`src/rtl/ls_wb_pipe_pkg.sv`:
```
// Shared definitions for the LSU -> CSR/WB pipeline register: CSR address map,
// csr_wfunc encodings, FSM state type and payload width helper.
package ls_wb_pipe_pkg;

    localparam logic [11:0] CSR_MSTATUS  = 12'h300;
    localparam logic [11:0] CSR_MISA     = 12'h301;
    localparam logic [11:0] CSR_MIE      = 12'h304;
    localparam logic [11:0] CSR_MTVEC    = 12'h305;
    localparam logic [11:0] CSR_MSCRATCH = 12'h340;
    localparam logic [11:0] CSR_MEPC     = 12'h341;
    localparam logic [11:0] CSR_MCAUSE   = 12'h342;
    localparam logic [11:0] CSR_MTVAL    = 12'h343;
    localparam logic [11:0] CSR_MIP      = 12'h344;

    localparam logic [1:0] CSR_WFUNC_NONE  = 2'b00;
    localparam logic [1:0] CSR_WFUNC_WRITE = 2'b01;
    localparam logic [1:0] CSR_WFUNC_SET   = 2'b10;
    localparam logic [1:0] CSR_WFUNC_CLEAR = 2'b11;

    typedef enum logic [0:0] {
        ST_RUN  = 1'b0,
        ST_HOLD = 1'b1
    } ls_wb_state_e;

    // Fixed-width control fields: unusual, wfunc, CSR addr/ren/wen, rd addr/wen.
    localparam int PAY_CTRL_W = 23;

    function automatic int ls_wb_pay_width(input int data_len);
        return 4 * data_len + PAY_CTRL_W;
    endfunction

endpackage

```
`src/rtl/ls_wb_entry.sv`:
```
// One payload slot of the LSU -> CSR/WB pipeline: load-enabled register with
// synchronous clear (clear wins over load) and asynchronous reset to zero.
module ls_wb_entry
    import ls_wb_pipe_pkg::*;
#(
    parameter int WIDTH = 151
) (
    input  logic             clk,
    input  logic             rst_n,
    input  logic             load,
    input  logic             clear,
    input  logic [WIDTH-1:0] d,
    output logic [WIDTH-1:0] q
);

    logic [WIDTH-1:0] q_r;

    // Slot storage
    always_ff @(posedge clk or negedge rst_n) begin
        if (!rst_n) begin
            q_r <= '0;
        end else if (clear) begin
            q_r <= '0;
        end else if (load) begin
            q_r <= d;
        end else begin
            q_r <= q_r;
        end
    end

    assign q = q_r;

endmodule

```
`src/rtl/ls_wb_pipe.sv`:
```
// LSU -> CSR/WB pipeline register with trap hold. Define LS_WB_SKID_EN for a
// two-entry skid buffer with a registered lsu_ready; otherwise a single register.
module ls_wb_pipe
    import ls_wb_pipe_pkg::*;
#(
    parameter int DATA_LEN = 32
) (
    input  logic                clk,
    input  logic                rst_n,
    input  logic                lsu_valid,
    output logic                lsu_ready,
    input  logic                lsu_unusual_flag,
    input  logic [DATA_LEN-1:0] lsu_csr_wdata,
    input  logic [DATA_LEN-1:0] lsu_cause,
    input  logic [DATA_LEN-1:0] lsu_PC,
    input  logic [1:0]          lsu_csr_wfunc,
    input  logic [11:0]         lsu_CSR_addr,
    input  logic                lsu_CSR_ren,
    input  logic                lsu_CSR_wen,
    input  logic [DATA_LEN-1:0] lsu_rd_wdata,
    input  logic [4:0]          lsu_rd_addr,
    input  logic                lsu_rd_wen,
    output logic                LS_WB_reg_ls_valid,
    output logic                LS_WB_reg_unusual_flag,
    output logic [DATA_LEN-1:0] LS_WB_reg_csr_wdata,
    output logic [DATA_LEN-1:0] LS_WB_reg_cause,
    output logic [DATA_LEN-1:0] LS_WB_reg_PC,
    output logic [1:0]          LS_WB_reg_csr_wfunc,
    output logic [11:0]         LS_WB_reg_CSR_addr,
    output logic                LS_WB_reg_CSR_ren,
    output logic                LS_WB_reg_CSR_wen,
    output logic [DATA_LEN-1:0] LS_WB_reg_rd_wdata,
    output logic [4:0]          LS_WB_reg_rd_addr,
    output logic                LS_WB_reg_rd_wen,
    input  logic                wb_ready,
    input  logic                flush,
    output logic                trap_hold
);

    localparam int PAY_W = ls_wb_pay_width(DATA_LEN);

    ls_wb_state_e     state_r;
    ls_wb_state_e     state_nxt_s;
    logic             trap_hold_s;
    logic             accept_s;
    logic             consume_s;
    logic             head_valid_r;
    logic             head_valid_nxt_s;
    logic             head_load_s;
    logic             head_clear_s;
    logic [PAY_W-1:0] in_pay_s;
    logic [PAY_W-1:0] head_d_s;
    logic [PAY_W-1:0] head_q_s;

    assign in_pay_s = {lsu_unusual_flag, lsu_csr_wdata, lsu_cause, lsu_PC,
                       lsu_csr_wfunc, lsu_CSR_addr, lsu_CSR_ren, lsu_CSR_wen,
                       lsu_rd_wdata, lsu_rd_addr, lsu_rd_wen};

    // lsu_ready is already low under flush, so a flushed cycle never accepts.
    assign accept_s  = lsu_valid & lsu_ready;
    assign consume_s = head_valid_r & wb_ready;

    // FSM state register
    always_ff @(posedge clk or negedge rst_n) begin
        if (!rst_n) begin
            state_r <= ST_RUN;
        end else begin
            state_r <= state_nxt_s;
        end
    end

    // FSM next-state: a trap entry freezes intake until the redirect flush
    always_comb begin
        state_nxt_s = state_r;
        case (state_r)
            ST_RUN: begin
                if (accept_s && lsu_unusual_flag) begin
                    state_nxt_s = ST_HOLD;
                end else begin
                    state_nxt_s = ST_RUN;
                end
            end
            ST_HOLD: begin
                if (flush) begin
                    state_nxt_s = ST_RUN;
                end else begin
                    state_nxt_s = ST_HOLD;
                end
            end
            default: state_nxt_s = ST_RUN;
        endcase
    end

    // FSM outputs
    always_comb begin
        trap_hold_s = 1'b0;
        case (state_r)
            ST_RUN:  trap_hold_s = 1'b0;
            ST_HOLD: trap_hold_s = 1'b1;
            default: trap_hold_s = 1'b0;
        endcase
    end

    assign trap_hold = trap_hold_s;

`ifdef LS_WB_SKID_EN
    logic             skid_valid_r;
    logic             skid_valid_nxt_s;
    logic             skid_load_s;
    logic             skid_clear_s;
    logic [PAY_W-1:0] skid_q_s;
    logic             ready_r;
    logic             head_open_s;

    assign head_open_s = ~head_valid_r | wb_ready;
    assign lsu_ready   = ready_r & rst_n & ~flush;

    // Skid steering: head refills from skid first, then from upstream
    always_comb begin
        head_load_s      = 1'b0;
        head_clear_s     = 1'b0;
        head_d_s         = in_pay_s;
        head_valid_nxt_s = head_valid_r;
        skid_load_s      = 1'b0;
        skid_clear_s     = 1'b0;
        skid_valid_nxt_s = skid_valid_r;
        if (flush) begin
            head_clear_s     = 1'b1;
            head_valid_nxt_s = 1'b0;
            skid_clear_s     = 1'b1;
            skid_valid_nxt_s = 1'b0;
        end else if (head_open_s) begin
            if (skid_valid_r) begin
                head_load_s      = 1'b1;
                head_d_s         = skid_q_s;
                head_valid_nxt_s = 1'b1;
                skid_clear_s     = 1'b1;
                skid_valid_nxt_s = 1'b0;
            end else if (accept_s) begin
                head_load_s      = 1'b1;
                head_valid_nxt_s = 1'b1;
            end else begin
                head_clear_s     = 1'b1;
                head_valid_nxt_s = 1'b0;
            end
        end else if (accept_s) begin
            skid_load_s      = 1'b1;
            skid_valid_nxt_s = 1'b1;
        end else begin
            skid_valid_nxt_s = skid_valid_r;
        end
    end

    // Skid valid bit and registered ready (skid empty and RUN after this edge)
    always_ff @(posedge clk or negedge rst_n) begin
        if (!rst_n) begin
            skid_valid_r <= 1'b0;
            ready_r      <= 1'b1;
        end else begin
            skid_valid_r <= skid_valid_nxt_s;
            ready_r      <= ~skid_valid_nxt_s & (state_nxt_s == ST_RUN);
        end
    end

    ls_wb_entry #(.WIDTH(PAY_W)) u_skid (
        .clk   (clk),
        .rst_n (rst_n),
        .load  (skid_load_s),
        .clear (skid_clear_s),
        .d     (in_pay_s),
        .q     (skid_q_s)
    );
`else
    assign lsu_ready = rst_n & ~flush & ~trap_hold_s & (~head_valid_r | wb_ready);
    assign head_d_s  = in_pay_s;

    // Single-register steering: load on accept, clear when drained or flushed
    always_comb begin
        head_load_s      = 1'b0;
        head_clear_s     = 1'b0;
        head_valid_nxt_s = head_valid_r;
        if (flush) begin
            head_clear_s     = 1'b1;
            head_valid_nxt_s = 1'b0;
        end else if (accept_s) begin
            head_load_s      = 1'b1;
            head_valid_nxt_s = 1'b1;
        end else if (consume_s) begin
            head_clear_s     = 1'b1;
            head_valid_nxt_s = 1'b0;
        end else begin
            head_valid_nxt_s = head_valid_r;
        end
    end
`endif

    // Head valid bit
    always_ff @(posedge clk or negedge rst_n) begin
        if (!rst_n) begin
            head_valid_r <= 1'b0;
        end else begin
            head_valid_r <= head_valid_nxt_s;
        end
    end

    ls_wb_entry #(.WIDTH(PAY_W)) u_head (
        .clk   (clk),
        .rst_n (rst_n),
        .load  (head_load_s),
        .clear (head_clear_s),
        .d     (head_d_s),
        .q     (head_q_s)
    );

    assign LS_WB_reg_ls_valid = head_valid_r;
    assign {LS_WB_reg_unusual_flag, LS_WB_reg_csr_wdata, LS_WB_reg_cause, LS_WB_reg_PC,
            LS_WB_reg_csr_wfunc, LS_WB_reg_CSR_addr, LS_WB_reg_CSR_ren, LS_WB_reg_CSR_wen,
            LS_WB_reg_rd_wdata, LS_WB_reg_rd_addr, LS_WB_reg_rd_wen} = head_q_s;

endmodule

```
`config.mk`:
```
export PLATFORM = ihp-sg13g2
export DESIGN_NAME = ls_wb_pipe
export DESIGN_NICKNAME = d
export VERILOG_FILES = /design/src/rtl/ls_wb_pipe_pkg.sv /design/src/rtl/ls_wb_entry.sv /design/src/rtl/ls_wb_pipe.sv
export SDC_FILE = /design/constraint.sdc
export NUM_CORES = 1
export LEC_CHECK = 0
export ABC_CLOCK_PERIOD_IN_PS = 3000
export BUFFER_PORTS_ARGS = -buffer_cell sg13g2_buf_4
export CAP_MARGIN = 30
export CELL_PAD_IN_SITES_DETAIL_PLACEMENT = 1
export CELL_PAD_IN_SITES_GLOBAL_PLACEMENT = 1
export CORE_MARGIN = 35
export CORE_UTILIZATION = 30
export DETAILED_ROUTE_END_ITERATION = 8
export PLACE_DENSITY = 0.64
export SYNTH_ARGS = -nofsm -noshare
export SYNTH_HDL_FRONTEND = slang
export SYNTH_SLANG_ARGS = --single-unit
```
`constraint.sdc`:
```
create_clock -name clk -period 3 [get_ports clk]
set_clock_uncertainty 0.2 [all_clocks]
set_input_delay 0.3 -clock clk [delete_from_list [all_inputs] [get_ports clk]]
set_output_delay 0.3 -clock clk [all_outputs]
set_load 0.01 [all_outputs]
```
==> impl_metrics.ini, run 1 <==
[run_status]
status = finished, violations left
violations = fanout limit

[floorplan]
tap_cells = 0
initial_utilization_pct = 30.7
floorplan.die_area_sq_um = 77800
die_w_microns = 279
io_pins = 310
core.rowCount = 54
dieHeight_microns = 279
core_area_sq_um = 42600

[final_layout]
fraction_of_final_layout_cells_with_drive_strength_greater_than_1_pct = 28.1
most_frequent_cells_in_the_layout = buf_4 (309), dlygate4sd3_1 (157), dfrbpq_1 (153)
antenna_cells = 0
finish.net_count = 1441
flow.area_growth_from_synthesis_pct = 67.6
post_layout_nonfiller_instances = 1290
layout.cells.most_common = buf_4
final_core_utilization_pct = 51.5
final_design_instance_area_without_fill_sq_um = 22000
num-fill-cells = 2706

[power_and_ir_drop]
power_switching_mw = 1.05
worst_ir_drop_vdd_uv = 7330
power.internal_mw = 4.86
power.share.combinational_pct = 11.5
power-per-cell-area_nw_per_um2 = 269
share_clk_of_total_power_pct = 39.0
power.share.sequential_pct = 49.5
total_power_mw = 5.91
static-leakage-power_nw = 1390
share_of_total_power_consumed_by_net_switching_pct = 17.8

[route]
drcViolationCount = 0
wire_per_inst_microns = 38.0
vias = 7736
viasPerCell = 6.00
drt_first_pass_iters = 5
drt.antenna.violating_nets = 0
detail_route.iter0.violations = 462
route.final.wire_length_microns = 49000

[cts]
cts_resized = 0
cts.reportedPaths.clkPinSlew_ns = 0.03
cts.sinks = 153
insertion_delay_ns = 0.37
clockBufferDepth = 3
tritoncts = built
clock_tree.root_cell = buf_8
post_cts_repair_setup_buffers = 0
cts-buffers-inserted = 49
h_tree_lvl_count = 5

[global_route]
grt-ovfl-total = 0
grt_antenna_before_repair = 0
first_global_vias = 8476
wire_length_of_the_first_global_routing_pass_microns = 70000
global_route.usage.total_pct = 8.17
grt_max_degree = 17

[job]
max_cap_violations = 0

[worst_setup_path]
end_kind = primary output
critPathLaunchType = input pin
r2r_start = state_r
crit-reg2reg-capture = u_head.q[123]
cp.arrival_ns = 1.59
timing_worst_setup_path_type = input pin to primary output
path_max_fanout = 8
critPathRequiredTime_ns = 2.50
worstRegToRegCells = 7
r2r_setup_slack_ns = 1.10

[place]
dpl.hpwl_microns = 37600
io_buffer_count = 309
globalplace.congestion = 0.562
dp.cells = 1077
dp_worst_setup_slack_ns = 0.995
placement.cell_area_sq_um = 17800

[min_path]
worst_hold_path_type = input pin to flip-flop
holdPathStages = 3
holdCritStartpoint = flush
min_delay_worst_endpoint = u_head.q[150]

[logic_synthesis]
syn-cell-area_sq_um = 13100
synthesis.nets = 857
yosysUniqueCellTypes = 14
seq_area_frac_synth_pct = 57.2
yosys_warnings = 1
avgSynthCellArea_sq_um = 18.7
syn-instance-count = 701
ys_seq_elements = 153

[timing]
slew_viol_final = 0
min_period_over_period_pct = 69.5
fanout_violations = 1
postLayoutSetupSlackWorst_ns = 0.914
timing_worst_slew_pin_value_ns = 0.411
finalWorstPathRequiredPeriod_ns = 2.09
rsz0062_at_grt = no
fmax_mhz = 479
report.final.setup_viol = 0
setup_tns_ns = 0
worst_hold_slack_ns = 0.102
worst_slew_margin_relative_to_its_limit_pct = 83.6
timing.final.hold_violations = 0
[worst max-delay path, stage by stage]
cell,delay (ns)
dlygate4sd3_1,0.35
buf_4,0.13
nand2b_1,0.15
buf_1,0.21
buf_1,0.17
nor3_1,0.14
buf_4,0.13
[registers in the layout (all words and copies together) (netlist names)]
| name | count |
|---|---|
| u_head.q | 151 |
| LS_WB_reg_ls_valid | 1 |
| state_r | 1 |
[per-layer routing]
layer	global-route usage, %	routed length (microns)	vias up
Metal5	0	31	-
Metal4	0.132	1150	2
Metal3	12.1	20400	138
Metal2	21.4	27400	3750
Metal1	-	-	3846
[Yosys cell counts, drive strengths merged]
cell | number | area, sq um
a21o | 151 | 1920
a21oi | 1 | 9.07
a221oi | 1 | 14.5
buf | 85 | 851
dfrbpq | 153 | 7500
nand2 | 151 | 1100
nand2b | 3 | 27.2
nor2 | 1 | 7.26
nor2b | 3 | 27.2
nor3 | 1 | 9.07
nor4 | 151 | 1640
[final cells by class]
type	instances	area, sq um	area share [%]
clock buffers	49	1500	6.85
clock inverters	7	38.1	0.174
flip-flops and latches	153	7500	34.1
repair buffers	618	8160	37.2
multi-input cells	463	4750	21.6
[cell families after synthesis]
kind of cell / synth area share, %
DFF: 57.2
and+or+nand+nor: 21.5
buffers and inverters: 6.50
AOI/OAI and AO/OA: 14.8
[worst max-delay path by stage]
stage          slack [ns]            end  depth (start not counted)  startpoint
2_1_floorplan        1.71      lsu_ready                          4       flush
3_3_place_gp         1.04  u_head.q[103]                          6       rst_n
3_5_place_dp          1.0  u_head.q[103]                          6       rst_n
4_1_cts              0.91      lsu_ready                          7       rst_n
5_1_grt              0.78      lsu_ready                          7       rst_n
6_report             0.91      lsu_ready                          7       rst_n
[power groups by stage]
stage / clock network [mW] / logic (mW) / registers (mW)
after CTS: 2.34 / 0.684 / 2.93
after detailed placement: 0 / 0.550 / 2.95
after floorplan: 0 / 0.191 / 2.96
after global routing: 2.44 / 0.740 / 2.93
after global placement: 0 / 0.545 / 2.95
final: 2.31 / 0.681 / 2.92
[repair_timing]
item                       in CTS  in global routing
hold endpoints to repair      153                  0
setup endpoints to repair       0                  0
hold buffers                  157                  0
No activity file was read; power rests on OpenSTA's default activity.
==> inputs of run 2 (changes only) <==
Settings changed: ABC_CLOCK_PERIOD_IN_PS 3000 to 1730, PLACE_DENSITY 0.64 to 0.67.
Clock period 3 ns to 1.73 ns, I/O delays scaled along.
==> run 2 against run 1 <==
Against the previous run:
- the run still ends with fanout limit unresolved
- core utilization grew 0.92 points
- final cell count increased by 1.6%
- worst setup slack got worse by 0.82 ns
- non-clock buffer count grew 21
- clock power is 74% higher
- clock-buffer cell count stayed put
- sequential power up 74%
- largest cell class unchanged
- combinational power grew 82%
- sequential share of layout area fell by 0.60 points
- register-to-register slack lost 1.0 ns
- highest routed layer is now Metal4
- sequential cell count stayed put
- power grew 75%
==> impl_metrics.ini, run 2 (same netlist as run 1, synthesis figures left out) <==
[run_status]
status = finished, violations left
violations = fanout limit

[place]
globalplace.congestion = 0.560
io_buffer_count = 309
dp_worst_setup_slack_ns = 0.0702
dpl.hpwl_microns = 37900
placement.cell_area_sq_um = 18100

[worst_setup_path]
critical_path.max_stage_delay_ns = 0.40
r2r_start = state_r
timing_worst_setup_path_type = flip-flop to flip-flop
critical_path.cell_chain = nand2b_2 > buf_4 > buf_2 > buf_2 > nor4_1 > dlygate4sd3_1 > a21o_1
path_max_fanout = 8
r2r_setup_slack_ns = 0.09
end_kind = flip-flop
critPathLaunch = state_r
worstRegToRegCells = 7
worst_path_max_delay_cell = dlygate4sd3_1
critPathRequiredTime_ns = 1.78
cp.arrival_ns = 1.68
critical-path-top-cell-by-count = buf_2
critPathLaunchType = flip-flop
crit-reg2reg-capture = u_head.q[85]

[floorplan]
die_w_microns = 279
floorplan.die_area_sq_um = 77800
initial_utilization_pct = 30.7
tap_cells = 0
dieHeight_microns = 279
io_pins = 310
core_area_sq_um = 42600
core.rowCount = 54

[cts]
h_tree_lvl_count = 5
cts.reportedPaths.clkPinSlew_ns = 0.03
clock_tree.root_cell = buf_8
clockBufferDepth = 3
cts.sinks = 153
cts-buffers-inserted = 49
insertion_delay_ns = 0.37
tritoncts = built

[timing]
setup_tns_ns = 0
timing.final.hold_violations = 0
fanout_violations = 1
postLayoutSetupSlackWorst_ns = 0.0943
slew_viol_final = 0
rsz0062_at_grt = no
fmax_mhz = 611
worst_slew_margin_relative_to_its_limit_pct = 87.7
timing_worst_slew_pin_value_ns = 0.308
report.final.setup_viol = 0
min_period_over_period_pct = 94.5
finalWorstPathRequiredPeriod_ns = 1.64

[final_layout]
final_design_instance_area_without_fill_sq_um = 22300
antenna_cells = 0
finish.net_count = 1462
flow.area_growth_from_synthesis_pct = 70.6
largest_register_ffs = 151
layout.cells.most_common = buf_4
fraction_of_final_layout_cells_with_drive_strength_greater_than_1_pct = 29.9
most_frequent_cells_in_the_layout = buf_4 (313), dlygate4sd3_1 (161), dfrbpq_1 (153)

[min_path]
min_delay_worst_endpoint = u_head.q[25]
holdCritStartpoint = rst_n
holdPathStages = 5
worst_hold_path_type = input pin to flip-flop

[global_route]
grt_max_degree = 17
grt_antenna_before_repair = 0
first_global_vias = 8527
wire_length_of_the_first_global_routing_pass_microns = 70800
global_route.usage.total_pct = 8.23
grt-ovfl-total = 0

[route]
drt.antenna.violating_nets = 0
wire_per_inst_microns = 37.9
route.final.wire_length_microns = 49600
viasPerCell = 5.91
vias = 7748
drt_first_pass_iters = 4
detail_route.iter0.violations = 430
drcViolationCount = 0

[power_and_ir_drop]
power-per-cell-area_nw_per_um2 = 462
worst_ir_drop_vdd_uv = 25200
static-leakage-power_nw = 1380
total_power_mw = 10.3

[job]
max_cap_violations = 0
[run 2: cell types whose count changed in the layout (fill, tap and decap cells not counted), sizes merged]
cell,previous run,this run
buf,510,527
dlygate4sd3,157,161
[run 2: metal layers]
metal / global-route usage (%) / wire, microns
Metal4: 0.127 / 1050
Metal2: 21.7 / 27900
Metal3: 12.1 / 20600
Metal5: 0 / 0
[run 2: worst max path at each step]
stage | cells after the start | slack [ns] | endpoint
after detailed placement | 8 | 0.07 | u_head.q[31]
after floorplan | 7 | 0.57 | u_head.q[43]
final | 7 | 0.09 | u_head.q[85]
after global placement | 8 | 0.24 | u_head.q[94]
after CTS | 6 | 0.007 | lsu_ready
after global routing | 6 | 0.004 | lsu_ready
[run 2: final cells by class]
type	instances	area, sq um
Fill cell	2689	20300
Timing Repair Buffer	639	8530
Sequential cell	153	7500
Multi-Input combinational cell	463	4770
Clock buffer	49	1500
Clock inverter	7	38.1
[run 2: through the flow]
step	hold WS, ns	instances	util (%)
after floorplan	0.0700	701	-
after global placement	0.101	1089	42.5
after detailed placement	0.104	1094	42.6
after CTS	0.0204	1311	52.3
after global routing	0.0445	1311	52.4
final	0.0229	1311	52.4
[run 2: report_power, final]
part / switching (mW) / total [mW] / internal [mW]
registers: 0.0653 / 5.07 / 5.01
clock network: 1.26 / 4.01 / 2.75
logic: 0.531 / 1.24 / 0.707
[run 2: timing repair]
action | 4_1_cts | 5_1_grt
endpoints found under the setup margin | 1 | 2
gates resized for setup | 1 | 6
pin swaps | 0 | 0
setup buffers | 0 | 0
hold buffers | 161 | 0
hold endpoints to repair | 154 | 0
[run 2: worst max-delay path, delay by kind of cell, from the launching register on]
kind | cells | cell delay [ns]
buf+inv | 4 | 0.78
simple gates | 2 | 0.29
flops | 1 | 0.20
compound gates | 1 | 0.07
